### src/rtl/logic_unit_pipe_pkg.sv
// Shared definitions for the logic unit pipeline: opcodes, FSM encoding and
// the single-bit logic function used by both elementwise and reduce modes.
package logic_unit_pipe_pkg;

  localparam logic [2:0] OP_AND  = 3'd0;
  localparam logic [2:0] OP_OR   = 3'd1;
  localparam logic [2:0] OP_NOT  = 3'd2;
  localparam logic [2:0] OP_XOR  = 3'd3;
  localparam logic [2:0] OP_NAND = 3'd4;
  localparam logic [2:0] OP_NOR  = 3'd5;
  localparam logic [2:0] OP_XNOR = 3'd6;
  localparam logic [2:0] OP_PASS = 3'd7;

  typedef enum logic [0:0] {
    ST_IDLE = 1'b0,
    ST_ACC  = 1'b1
  } state_t;

  // x is the "other" operand (b_in or the accumulator); y is always a_in,
  // so the unary ops NOT and PASS act on a_in in both modes.
  function automatic logic bit_op(logic [2:0] op, logic x, logic y);
    logic r;
    case (op)
      OP_AND:  r = x & y;
      OP_OR:   r = x | y;
      OP_NOT:  r = ~y;
      OP_XOR:  r = x ^ y;
      OP_NAND: r = ~(x & y);
      OP_NOR:  r = ~(x | y);
      OP_XNOR: r = ~(x ^ y);
      default: r = y;
    endcase
    return r;
  endfunction

endpackage

### src/rtl/logic_unit_pipe_if.sv
// Handshake and data bundle between the producer/consumer and the logic unit.
interface logic_unit_pipe_if #(
  parameter int WIDTH = 8,
  parameter int CNT_W = 4
);
  logic [WIDTH-1:0] a_in;
  logic [WIDTH-1:0] b_in;
  logic [2:0]       op_in;
  logic             reduce_in;
  logic             last_in;
  logic             valid_in;
  logic             ready_out;
  logic [WIDTH-1:0] y_out;
  logic             zero_out;
  logic             parity_out;
  logic [CNT_W-1:0] cnt_out;
  logic             ovf_out;
  logic             valid_out;
  logic             ready_in;

  modport master (
    output a_in, b_in, op_in, reduce_in, last_in, valid_in, ready_in,
    input  ready_out, y_out, zero_out, parity_out, cnt_out, ovf_out, valid_out
  );

  modport slave (
    input  a_in, b_in, op_in, reduce_in, last_in, valid_in, ready_in,
    output ready_out, y_out, zero_out, parity_out, cnt_out, ovf_out, valid_out
  );
endinterface

### src/rtl/logic_unit_pipe_op.sv
// Purely combinational WIDTH-bit bitwise logic operation.
module logic_unit_op
  import logic_unit_pipe_pkg::*;
#(
  parameter int WIDTH = 8
) (
  input  logic [2:0]       op,
  input  logic [WIDTH-1:0] x,
  input  logic [WIDTH-1:0] y,
  output logic [WIDTH-1:0] res
);

  // Apply the per-bit function across the whole word.
  always_comb begin
    res = '0;
    for (int i = 0; i < WIDTH; i++) begin
      res[i] = bit_op(op, x[i], y[i]);
    end
  end

endmodule

### src/rtl/logic_unit_pipe.sv
// Registered logic unit with valid/ready on both sides and a multi-beat
// reduce mode that folds a burst of a_in values into a single result.
//
//   state   | meaning
//   --------+------------------------------------------------
//   ST_IDLE | no burst open; beats are elementwise or open a burst
//   ST_ACC  | reduce burst open; beats fold into acc with latched op
module logic_unit_pipe
  import logic_unit_pipe_pkg::*;
#(
  parameter int WIDTH = 8,
  parameter int CNT_W = 4
) (
  input logic          clk_in,
  input logic          rst_n_in,
  logic_unit_pipe_if.slave bus
);

  localparam logic [CNT_W-1:0] CNT_ONE = CNT_W'(1);
  localparam logic [CNT_W-1:0] CNT_MAX = {CNT_W{1'b1}};

  state_t           state;
  logic [WIDTH-1:0] acc;
  logic [CNT_W-1:0] cnt_acc;
  logic             ovf_acc;
  logic [2:0]       op_q;

  logic [WIDTH-1:0] y_q;
  logic [CNT_W-1:0] cnt_q;
  logic             ovf_q;
  logic             valid_q;

  logic             ready;
  logic             accept;
  logic             take;
  logic             in_acc;
  logic [2:0]       op_sel;
  logic [WIDTH-1:0] x_sel;
  logic [WIDTH-1:0] op_res;
  logic [CNT_W-1:0] cnt_inc;
  logic             ovf_inc;

  assign in_acc = (state == ST_ACC);
  assign ready  = !valid_q || bus.ready_in;
  assign accept = bus.valid_in && ready;
  assign take   = valid_q && bus.ready_in;

  // One operator serves both modes: b_in op a_in, or acc op a_in in a burst.
  assign op_sel = in_acc ? op_q : bus.op_in;
  assign x_sel  = in_acc ? acc  : bus.b_in;

  // Count saturates; overflow flags any beat that arrived with the count full.
  assign cnt_inc = (cnt_acc == CNT_MAX) ? cnt_acc : cnt_acc + CNT_ONE;
  assign ovf_inc = ovf_acc || (cnt_acc == CNT_MAX);

  logic_unit_op #(.WIDTH(WIDTH)) u_op (
    .op  (op_sel),
    .x   (x_sel),
    .y   (bus.a_in),
    .res (op_res)
  );

  // FSM, accumulator and registered result/status; a take and a publish in
  // the same cycle leave valid set with the new result.
  always_ff @(posedge clk_in or negedge rst_n_in) begin
    if (!rst_n_in) begin
      state   <= ST_IDLE;
      acc     <= '0;
      cnt_acc <= '0;
      ovf_acc <= 1'b0;
      op_q    <= OP_AND;
      y_q     <= '0;
      cnt_q   <= '0;
      ovf_q   <= 1'b0;
      valid_q <= 1'b0;
    end else begin
      if (take) begin
        valid_q <= 1'b0;
      end
      if (accept) begin
        case (state)
          ST_IDLE: begin
            if (!bus.reduce_in) begin
              y_q     <= op_res;
              cnt_q   <= CNT_ONE;
              ovf_q   <= 1'b0;
              valid_q <= 1'b1;
            end else begin
              op_q    <= bus.op_in;
              acc     <= bus.a_in;
              cnt_acc <= CNT_ONE;
              ovf_acc <= 1'b0;
              if (bus.last_in) begin
                y_q     <= bus.a_in;
                cnt_q   <= CNT_ONE;
                ovf_q   <= 1'b0;
                valid_q <= 1'b1;
              end else begin
                state <= ST_ACC;
              end
            end
          end
          ST_ACC: begin
            acc     <= op_res;
            cnt_acc <= cnt_inc;
            ovf_acc <= ovf_inc;
            if (bus.last_in) begin
              y_q     <= op_res;
              cnt_q   <= cnt_inc;
              ovf_q   <= ovf_inc;
              valid_q <= 1'b1;
              state   <= ST_IDLE;
            end
          end
          default: state <= ST_IDLE;
        endcase
      end
    end
  end

  assign bus.ready_out  = ready;
  assign bus.y_out      = y_q;
  assign bus.cnt_out    = cnt_q;
  assign bus.ovf_out    = ovf_q;
  assign bus.valid_out  = valid_q;
  assign bus.zero_out   = ~|y_q;
  assign bus.parity_out = ^y_q;

endmodule

### src/flat_wrapper.sv
// flat-port wrapper written by rule: the top's interface ports become plain ports
module logic_unit_pipe_flat import logic_unit_pipe_pkg::*;
#(
  parameter int WIDTH = 8,
  parameter int CNT_W = 4
)
  (clk_in, rst_n_in, bus_a_in, bus_b_in, bus_op_in, bus_reduce_in, bus_last_in, bus_valid_in, bus_ready_in, bus_ready_out, bus_y_out, bus_zero_out, bus_parity_out, bus_cnt_out, bus_ovf_out, bus_valid_out);
  logic_unit_pipe_if #(.WIDTH(WIDTH), .CNT_W(CNT_W)) bus_i ();
  input logic clk_in;
  input logic rst_n_in;
  input wire logic [$bits(bus_i.a_in)-1:0] bus_a_in;
  input wire logic [$bits(bus_i.b_in)-1:0] bus_b_in;
  input wire logic [$bits(bus_i.op_in)-1:0] bus_op_in;
  input wire logic [$bits(bus_i.reduce_in)-1:0] bus_reduce_in;
  input wire logic [$bits(bus_i.last_in)-1:0] bus_last_in;
  input wire logic [$bits(bus_i.valid_in)-1:0] bus_valid_in;
  input wire logic [$bits(bus_i.ready_in)-1:0] bus_ready_in;
  output wire logic [$bits(bus_i.ready_out)-1:0] bus_ready_out;
  output wire logic [$bits(bus_i.y_out)-1:0] bus_y_out;
  output wire logic [$bits(bus_i.zero_out)-1:0] bus_zero_out;
  output wire logic [$bits(bus_i.parity_out)-1:0] bus_parity_out;
  output wire logic [$bits(bus_i.cnt_out)-1:0] bus_cnt_out;
  output wire logic [$bits(bus_i.ovf_out)-1:0] bus_ovf_out;
  output wire logic [$bits(bus_i.valid_out)-1:0] bus_valid_out;
  assign bus_i.a_in = bus_a_in;
  assign bus_i.b_in = bus_b_in;
  assign bus_i.op_in = bus_op_in;
  assign bus_i.reduce_in = bus_reduce_in;
  assign bus_i.last_in = bus_last_in;
  assign bus_i.valid_in = bus_valid_in;
  assign bus_i.ready_in = bus_ready_in;
  assign bus_ready_out = bus_i.ready_out;
  assign bus_y_out = bus_i.y_out;
  assign bus_zero_out = bus_i.zero_out;
  assign bus_parity_out = bus_i.parity_out;
  assign bus_cnt_out = bus_i.cnt_out;
  assign bus_ovf_out = bus_i.ovf_out;
  assign bus_valid_out = bus_i.valid_out;
  logic_unit_pipe #(.WIDTH(WIDTH), .CNT_W(CNT_W)) u_core (.clk_in(clk_in), .rst_n_in(rst_n_in), .bus(bus_i));
endmodule
### config.mk
export PLATFORM = asap7
export DESIGN_NAME = logic_unit_pipe_flat
export DESIGN_NICKNAME = d
export VERILOG_FILES = /design/src/rtl/logic_unit_pipe_pkg.sv /design/src/rtl/logic_unit_pipe_if.sv /design/src/rtl/logic_unit_pipe_op.sv /design/src/rtl/logic_unit_pipe.sv /design/src/flat_wrapper.sv
export SDC_FILE = /design/constraint.sdc
export NUM_CORES = 1
export LEC_CHECK = 0
export ABC_CLOCK_PERIOD_IN_PS = 1450
export BUFFER_PORTS_ARGS = -buffer_cell BUFx2_ASAP7_75t_R
export CAP_MARGIN = 20
export CELL_PAD_IN_SITES_DETAIL_PLACEMENT = 1
export CELL_PAD_IN_SITES_GLOBAL_PLACEMENT = 1
export CORE_UTILIZATION = 50
export CORNER = WC
export DETAILED_ROUTE_END_ITERATION = 10
export PLACE_DENSITY_LB_ADDON = 0.1
export SLEW_MARGIN = 20
export SYNTH_ARGS = -nofsm -noshare
export SYNTH_HDL_FRONTEND = slang
export SYNTH_SLANG_ARGS = --single-unit
### constraint.sdc
# times in ps, capacitances in fF
create_clock -name clk_in -period 1450 [get_ports clk_in]
set_input_delay 217.5 -clock clk_in [delete_from_list [all_inputs] [get_ports clk_in]]
set_output_delay 217.5 -clock clk_in [all_outputs]
set_load 5 [all_outputs]
==> flow_summary.toml, run 1 <==
[power]
pwr_density_cell_nw_per_um2 = 3027
clkPwrFrac_pct = 10.2
combPwrFrac_pct = 61.2
p_int_w = 0.00007795
p_leak_nw = 407.5
swShare_pct = 43.12
vdd_drop_max_v = 0.001749
p_total_w = 0.0001377
p_seq_share_pct = 28.6
p_switching_w = 0.00005939

[grt]
grt_max_degree = 67
track_usage_pct = 9.997
grt_pass1_vias = 3215
grt_overflow = 0
grt_pass1_wl_um = 1592

[setup_path]
start_kind = "flop"
worstSetupPathType = "reg2out"
cp-end-kind = "primary output"
critPathArrivalTime_ps = 408
cp_max_fo = 4
crit_required_ps = 1233

[clock_tree]
cts_setup_buffers = 0
h-tree-depth = 2
clkTransAtPathRegs_ps = 52
cts.repair.resized = 0
root_buffer = "BUFx2"
postCtsHoldBufs = 0
clock_latency_ps = 78
clock_path_buffers = 2
cts_tree = "done"
cts_sinks = 31
cts_buffers = 5

[cells_and_area]
num_antenna_cells = 0
nNetsFinal = 401
fillers = 628
final_area_um2 = 45.50
syn2layout_area_growth_pct = 6.810
final_layout_size_suffix_gt1_share_pct = 34.84

[route]
vias_per_cell = 7.590
drt_iter0_markers = 87
wl_m3_um = 530
wl_per_cell_um = 2.265
ant_nets = 0
vias = 3355
m4_length_um = 85
drtPass1Iterations = 4
wl_um = 1001
route.detailed.drc = 0
wl_m2_um = 357

[worst_hold_path]
hp-class = "reg2reg"

[run_status]
run_status = "finished, final reports clean"

[synthesis]
syn_inst = 336
ys_seq_area_share_pct = 27.58
synth_warnings = 1
synth_area_um2 = 42.60
synth-seq-cells = 31
synth_cell_type_count = 32
avgSynthCellArea_um2 = 0.1268

[placed_design]
place_ws_ps = 780.5
placed_cell_area_um2 = 44.76
globalplace.congestion = 0.5651
io_buffer_count = 41
hpwl_um = 748.4

[sta]
min_period_over_period_pct = 43.13
rsz0062_at_grt = "no"
setup_tns_ps = 0
hold_viol = 0
worst_pin_slew_ps = 225.3
setup_viol = 0
maxSlewHeadroom_pct = 29.59
fin_ws_ps = 824.6
finClkSkew_ps = 7.174
timing.hold.ws_ps = 101.0
max_freq_mhz = 1599
finalCriticalPeriod_ps = 625.4
final_max_slew_viol_count = 0

[die]
die_h_um = 11.23
fp.dieW_um = 11.23
ios = 42
rows = 33
start_util_pct = 52.09
core_area_um2 = 81.79
die-area_um2 = 126.1

[run]
cap_violations = 0
## final cells by class
cell class                      instances  area, um^2  area share (%)
Clock buffer                            7      0.7436           1.634
Inverter                               28       1.225           2.691
Multi-Input combinational cell        237       25.40           55.82
Sequential cell                        31       11.75           25.83
Tap cell                               66       1.925           4.229
Tie cell                               31       1.356           2.980
Timing Repair Buffer                   42       3.106           6.825
## cell families after synthesis
| kind of cell | synth area share (%) |
|---|---|
| DFF | 27.58 |
| and+or+nand+nor | 25.33 |
| other | 0.1027 |
| xor gates and xnor gates | 3.388 |
| buffers and inverters | 12.70 |
| AOI/OAI and AO/OA | 30.90 |
## sequential cells by signal (all words and copies together) (netlist names)
signal / cells
u_core.acc: 8
u_core.bus.y_out: 8
u_core.bus.cnt_out: 4
u_core.cnt_acc: 4
u_core.op_q: 3
u_core.bus.ovf_out: 1
u_core.bus.valid_out: 1
u_core.in_acc: 1
u_core.ovf_acc: 1
## worst max-delay path: stages, from the launching register on
cell	delay, ps
DFFASRHQNx1	122
XNOR2x2	69
XNOR2x2	44
XNOR2x2	52
BUFx2	42
## cell usage after synthesis, drive strengths merged
master / number / area (um^2)
AND2: 10 / 0.9914
AND3: 8 / 0.6998
AND4: 4 / 0.4082
AND5: 8 / 0.9331
AO21: 28 / 2.449
AO211: 1 / 0.2333
AO221: 4 / 0.5832
AO31: 2 / 0.4666
AO32: 1 / 0.1166
AOI21: 18 / 2.100
AOI211: 1 / 0.1750
BUF: 39 / 4.184
DFFASRHQN: 31 / 11.75
INV: 28 / 1.225
NAND2: 31 / 2.712
NAND3: 7 / 1.123
NOR2: 5 / 0.4374
OA21: 17 / 1.735
OA211: 28 / 3.266
OA33: 6 / 0.8748
OAI21: 10 / 1.166
OR2: 9 / 0.7873
OR3: 25 / 2.187
OR4: 5 / 0.5103
TIEHI: 1 / 0.04374
XNOR2: 7 / 1.123
XOR2: 2 / 0.3208
## routing by layer
metal | global-route usage [%] | share of wire (%)
M6 | 0 | 0
M7 | 0 | 0
M2 | 22.11 | 36
M5 | 2.212 | 2.8
M4 | 2.034 | 8.5
M3 | 21.85 | 53
## metrics by stage
step	util, %	std cells
3_5_place_dp	54.72	435
4_1_cts	55.63	442
6_report	55.63	442
2_1_floorplan	-	366
3_3_place_gp	54.72	435
5_1_grt	55.63	442
## path summary, 6_finish.rpt
kind | startpoint | endpoint | slack, ps | cells past startpoint
min | u_core.bus.cnt_out[1] | u_core.bus.cnt_out[1] | 101 | 2
min in group asynchronous | rst_n_in | u_core.acc[4] | 171 | 1
min reg2reg | u_core.bus.cnt_out[1] | u_core.bus.cnt_out[1] | 101 | 2
max | u_core.bus.y_out[1] | bus_parity_out | 825 | 4
max in group asynchronous | rst_n_in | u_core.bus.y_out[4] | 1224 | 1
max reg2reg | u_core.bus.valid_out | u_core.bus.y_out[0] | 897 | 4
## power groups by stage
| stage | clock [W] | combinational (W) | sequential (W) |
|---|---|---|---|
| 2_1_floorplan | 0 | 0.0000837 | 0.0000371 |
| 3_3_place_gp | 0 | 0.0000834 | 0.0000398 |
| 3_5_place_dp | 0 | 0.0000842 | 0.0000401 |
| 4_1_cts | 0.0000140 | 0.0000844 | 0.0000395 |
| 5_1_grt | 0.0000146 | 0.0000880 | 0.0000403 |
| 6_report | 0.0000140 | 0.0000843 | 0.0000394 |
## cells in the final DEF (no fill, tap or decap), types with 6 or more instances in the layout
cell and instances:
DFFASRHQNx1 31, XNOR2x2 7, AOI21x1 18, NAND3x1 7
OA33x2 6, NAND2x1 31, OA21x2 17, AND5x1 8
AND3x1 8, OR2x2 9, TIEHIx1 31, AND2x2 8
OA211x2 28, AO21x1 28, OR3x1 25, INVx1 28
OAI21x1 10, BUFx2 46
No activity file was read; power rests on OpenSTA's default activity.
==> run 2, diff against run 1 <==
Settings changed: ABC_CLOCK_PERIOD_IN_PS 1450 to 560, CORE_UTILIZATION 50 to 42.
Clock period 1450 ps to 560 ps, I/O delays scaled along.
==> run 2 against run 1 <==
Against the previous run:
- register-to-register slack lost 800 ps
- final cell count grew 4.1%
- worst setup slack lost 760 ps
- sequential share of layout area shrank 0.59 points
- clock-buffer cell count is the same
- first-iteration DRC count grew 38%
- non-clock buffer count grew 10
- die area grew 16%
- sequential power grew to 2.6 times the previous value
- global-route usage shrank 1.1 points
- routed wire length grew 5.8%
- highest routed layer unchanged
==> flow_summary.toml, run 2 (synthesis results as in run 1) <==
[grt]
m2_usage_pct = 20.95
grt_pass1_vias = 3261
m3_usage_pct = 17.73
grt_overflow = 0
busiest_layer = "M2"
grt_max_degree = 45
track_usage_pct = 8.918
grtUsagem4_pct = 2.418
grt_pass1_wl_um = 1671

[setup_path]
worstSetupPathType = "reg2out"
cp_common_cell = "XNOR2x2"
cp_slowest_stage_delay_ps = 122
crit_required_ps = 476
path_cells = "XNOR2x2, XNOR2x2, XNOR2x2, BUFx2"
cp_max_fo = 4
critPathArrivalTime_ps = 408
path_buf_inv = 1
crit_cells = 4
reg2reg_depth = 6
start_kind = "flop"
cp-end-kind = "primary output"
cpMaxStageDelayCell = "DFFASRHQNx1"
critPathTopFamily = "XOR/XNOR gates"

[route]
vias_per_cell = 7.287
route.detailed.drc = 0
ant_nets = 0
drt_iter0_markers = 120
wl_um = 1059
wl_per_cell_um = 2.302
drtPass1Iterations = 4
vias = 3352

[placed_design]
place_ws_ps = 102.4
globalplace.congestion = 0.5593
io_buffer_count = 41
dp.cells = 453
hpwl_um = 769.9

[cells_and_area]
syn2layout_area_growth_pct = 9.308
fin_cells = 460
most-common-layout-cells = "BUFx2 (55), NAND2x1 (31), DFFASRHQNx1 (31), TIEHIx1 (31)"
fillers = 712
num_antenna_cells = 0
final_layout_size_suffix_gt1_share_pct = 36.53
nNetsFinal = 411
final_common_cell = "BUFx2"

[power]
vdd_drop_max_v = 0.004952
clkPwrFrac_pct = 10.2
swShare_pct = 42.96
combPwrFrac_pct = 61.5
p_seq_share_pct = 28.4
p_leak_nw = 421.3
p_int_w = 0.0002039
p_switching_w = 0.0001539
pwr_density_cell_nw_per_um2 = 7692

[die]
fp.dieW_um = 12.07
start_util_pct = 42.46
rows = 37
core_area_um2 = 100.3
ios = 42
die-area_um2 = 145.7
die_h_um = 12.07

[worst_hold_path]
hp-class = "in2reg"
hold_path_depth = 2

[sta]
worst_pin_slew_ps = 232.2
setup_viol = 0
min_period_over_period_pct = 87.86
final_max_slew_viol_count = 0
setup_tns_ps = 0
hold_viol = 0
fin_ws_ps = 67.99
rsz0062_at_grt = "no"
maxSlewHeadroom_pct = 27.42
timing.hold.ws_ps = 38.77
max_freq_mhz = 2032
finClkSkew_ps = 7.638
finalCriticalPeriod_ps = 492.0

[clock_tree]
postCtsHoldBufs = 0
clock_path_buffers = 2
clock_latency_ps = 80
h-tree-depth = 2
root_buffer = "BUFx2"
cts.repair.resized = 0
cts_tree = "done"
cts_buffers = 5
cts_sinks = 31
clkTransAtPathRegs_ps = 47
cts_setup_buffers = 0

[run]
cap_violations = 0

[run_status]
run_status = "finished, final reports clean"
[run 2: cell count changes in the layout (fill, tap and decap cells not counted), sizes merged]
cell / before / now
BUF: 49 / 59
[run 2: area by class of cell]
class | count | area (um^2) | share of cell area, %
tie cells | 31 | 1.356 | 2.912
inverters | 28 | 1.225 | 2.630
repair buffers | 52 | 3.937 | 8.453
clock buffers | 7 | 0.7436 | 1.597
multi-input cells | 237 | 25.40 | 54.54
flip-flops and latches | 31 | 11.75 | 25.23
well taps | 74 | 2.158 | 4.634
[run 2: power by group through the flow]
stage / logic (W) / registers (W) / clock network, W
2_1_floorplan: 0.000216 / 0.0000959 / 0
3_3_place_gp: 0.000219 / 0.000104 / 0
3_5_place_dp: 0.000220 / 0.000104 / 0
4_1_cts: 0.000221 / 0.000102 / 0.0000366
5_1_grt: 0.000231 / 0.000104 / 0.0000382
6_report: 0.000220 / 0.000102 / 0.0000364
[run 2: path summary, 6_finish.rpt]
check                                           start                    end  slack, ps
worst max register to register          u_core.in_acc          u_core.acc[0]         97
max in group asynchronous                    rst_n_in         u_core.op_q[0]        462
worst min-delay path                     bus_op_in[0]         u_core.op_q[0]         39
worst min register to register  u_core.bus.cnt_out[2]  u_core.bus.cnt_out[2]        101
worst max-delay path              u_core.bus.y_out[4]         bus_parity_out         68
min in group asynchronous                    rst_n_in    u_core.bus.y_out[6]         43
[run 2: through the flow]
step | instance area [um^2] | power (W) | util (%)
global placement | 45.82 | 0.0003227 | 45.67
finish | 46.57 | 0.0003582 | 46.41
global route | 46.57 | 0.0003726 | 46.41
floorplan | 43.92 | 0.0003121 | -
detailed placement | 45.82 | 0.0003238 | 45.67
CTS | 46.57 | 0.0003595 | 46.41
[run 2: routing by layer]
metal  routed length (um)  part of all wire [%]
M7                      0                     0
M6                      0                     0
M5                     35                   3.3
M4                     77                   7.3
M3                    521                    49
M2                    424                    40
==> run 3, diff against run 2 <==
Settings changed: CORE_MARGIN from default to 1, REMOVE_ABC_BUFFERS from default to 1.
==> run 3 against run 2 <==
Against the previous run:
- total power is 0.76% lower
- register-to-register slack got worse by 22 ps
- non-clock buffer count down 3
- utilization shrank 0.33 points
- die area unchanged
- worst setup slack gained 4.3 ps
- critical path depth is the same
- final cell count is 0.65% lower
==> flow_summary.toml, run 3 (synthesis results as in run 1) <==
[run_status]
run_status = "finished, final reports clean"

[power]
combPwrFrac_pct = 61.4
p_seq_share_pct = 28.5
p_leak_nw = 414.5
p_switching_w = 0.0001523
clkPwrFrac_pct = 10.1
vdd_drop_max_v = 0.005337
p_int_w = 0.0002028
pwr_density_cell_nw_per_um2 = 7690
swShare_pct = 42.84

[sta]
maxSlewHeadroom_pct = 30.26
worst_pin_slew_ps = 223.2
rsz0062_at_grt = "no"
timing.hold.ws_ps = 40.59
finalCriticalPeriod_ps = 487.7
fin_ws_ps = 72.28
setup_viol = 0
min_period_over_period_pct = 87.09
hold_viol = 0
finClkSkew_ps = 7.418
final_max_slew_viol_count = 0
max_freq_mhz = 2050

[grt]
grt_pass1_vias = 3196
grt_pass1_wl_um = 1630
grt_overflow = 0
track_usage_pct = 8.691
grt_max_degree = 49

[placed_design]
placed_cell_area_um2 = 45.49
globalplace.congestion = 0.5382
io_buffer_count = 41
place_ws_ps = 79.71
hpwl_um = 756.3

[setup_path]
reg2reg_setup_slack_ps = 74
cp_max_fo = 4
crit_required_ps = 476
cpMaxStageDelayCell = "DFFASRHQNx1"
cp_common_cell = "XNOR2x2"
cp_slowest_stage_delay_ps = 126
start_kind = "flop"
path_buf_inv = 1
path_cells = "XOR2x2, XNOR2x2, XNOR2x2, BUFx2"
critPathTopFamily = "XOR/XNOR gates"
cp-end-kind = "primary output"
critPathArrivalTime_ps = 404
worstSetupPathType = "reg2out"

[die]
fp.dieW_um = 12.07
die-area_um2 = 145.7
core_area_um2 = 100.3
ios = 42
rows = 37
start_util_pct = 42.46
die_h_um = 12.07

[cells_and_area]
most-common-layout-cells = "BUFx2 (52), NAND2x1 (31), DFFASRHQNx1 (31), TIEHIx1 (31)"
final_area_um2 = 46.23
num_antenna_cells = 0
nNetsFinal = 408
final_layout_size_suffix_gt1_share_pct = 36.03
syn2layout_area_growth_pct = 8.521
final_common_cell = "BUFx2"

[clock_tree]
cts_tree = "done"
cts.repair.resized = 0
clock_latency_ps = 77
clkTransAtPathRegs_ps = 45
root_buffer = "BUFx2"
clock_path_buffers = 2
h-tree-depth = 2
postCtsHoldBufs = 0
cts_sinks = 31
cts_setup_buffers = 0
cts_buffers = 5

[route]
vias_per_cell = 7.337
wl_um = 1033
ant_nets = 0
drt_iter0_markers = 85
wl_per_cell_um = 2.260
vias = 3353
route.detailed.drc = 0
drtPass1Iterations = 4

[run]
cap_violations = 0

[worst_hold_path]
hp-class = "in2reg"
-- run 3: cell types whose count changed in the layout (fill, tap and decap cells not counted) --
| cell | previous run | this run |
|---|---|---|
| BUFx2 | 55 | 52 |
| BUFx6f | 2 | 0 |
| BUFx3 | 0 | 2 |
-- run 3: stage by stage --
stage	power (W)	std cells	utilization, %	setup TNS (ps)
floorplan	0.0002790	327	-	-5971
global placement	0.0003198	450	45.34	0
detailed placement	0.0003219	450	45.34	0
CTS	0.0003575	457	46.08	0
global route	0.0003695	457	46.08	0
finish	0.0003555	457	46.08	0
-- run 3: worst paths after layout --
check	startpoint	end	cells past startpoint
hold / removal	bus_op_in[2]	u_core.op_q[2]	2
max in group asynchronous	rst_n_in	u_core.op_q[1]	1
hold reg to reg	u_core.bus.cnt_out[1]	u_core.bus.cnt_out[1]	2
setup reg to reg	u_core.in_acc	u_core.bus.y_out[6]	6
min in group asynchronous	rst_n_in	u_core.bus.valid_out	1
setup / recovery	u_core.bus.y_out[6]	bus_parity_out	4
-- run 3: power by group through the flow --
stage / clock, W / combinational, W / sequential (W)
5_1_grt: 0.0000381 / 0.000227 / 0.000104
3_3_place_gp: 0 / 0.000217 / 0.000103
6_report: 0.0000359 / 0.000218 / 0.000101
2_1_floorplan: 0 / 0.000175 / 0.000104
4_1_cts: 0.0000366 / 0.000219 / 0.000102
3_5_place_dp: 0 / 0.000219 / 0.000103
-- run 3: area by class of cell --
class | count | area, um^2
Tap cell | 74 | 2.158
Clock buffer | 7 | 0.7436
Inverter | 28 | 1.225
Sequential cell | 31 | 11.75
Timing Repair Buffer | 49 | 3.601
Tie cell | 31 | 1.356
Multi-Input combinational cell | 237 | 25.40
Fill cell | 711 | 54.11
-- run 3: per-layer routing --
metal  vias up  global-route usage, %  routed length, um
M7           -                      0                  0
M6           0                      0                  0
M5           0                  1.939                 23
M4          23                  1.521                 74
M3         183                  18.08                514
M2        1888                  20.60                420
M1        1259                      -                  -
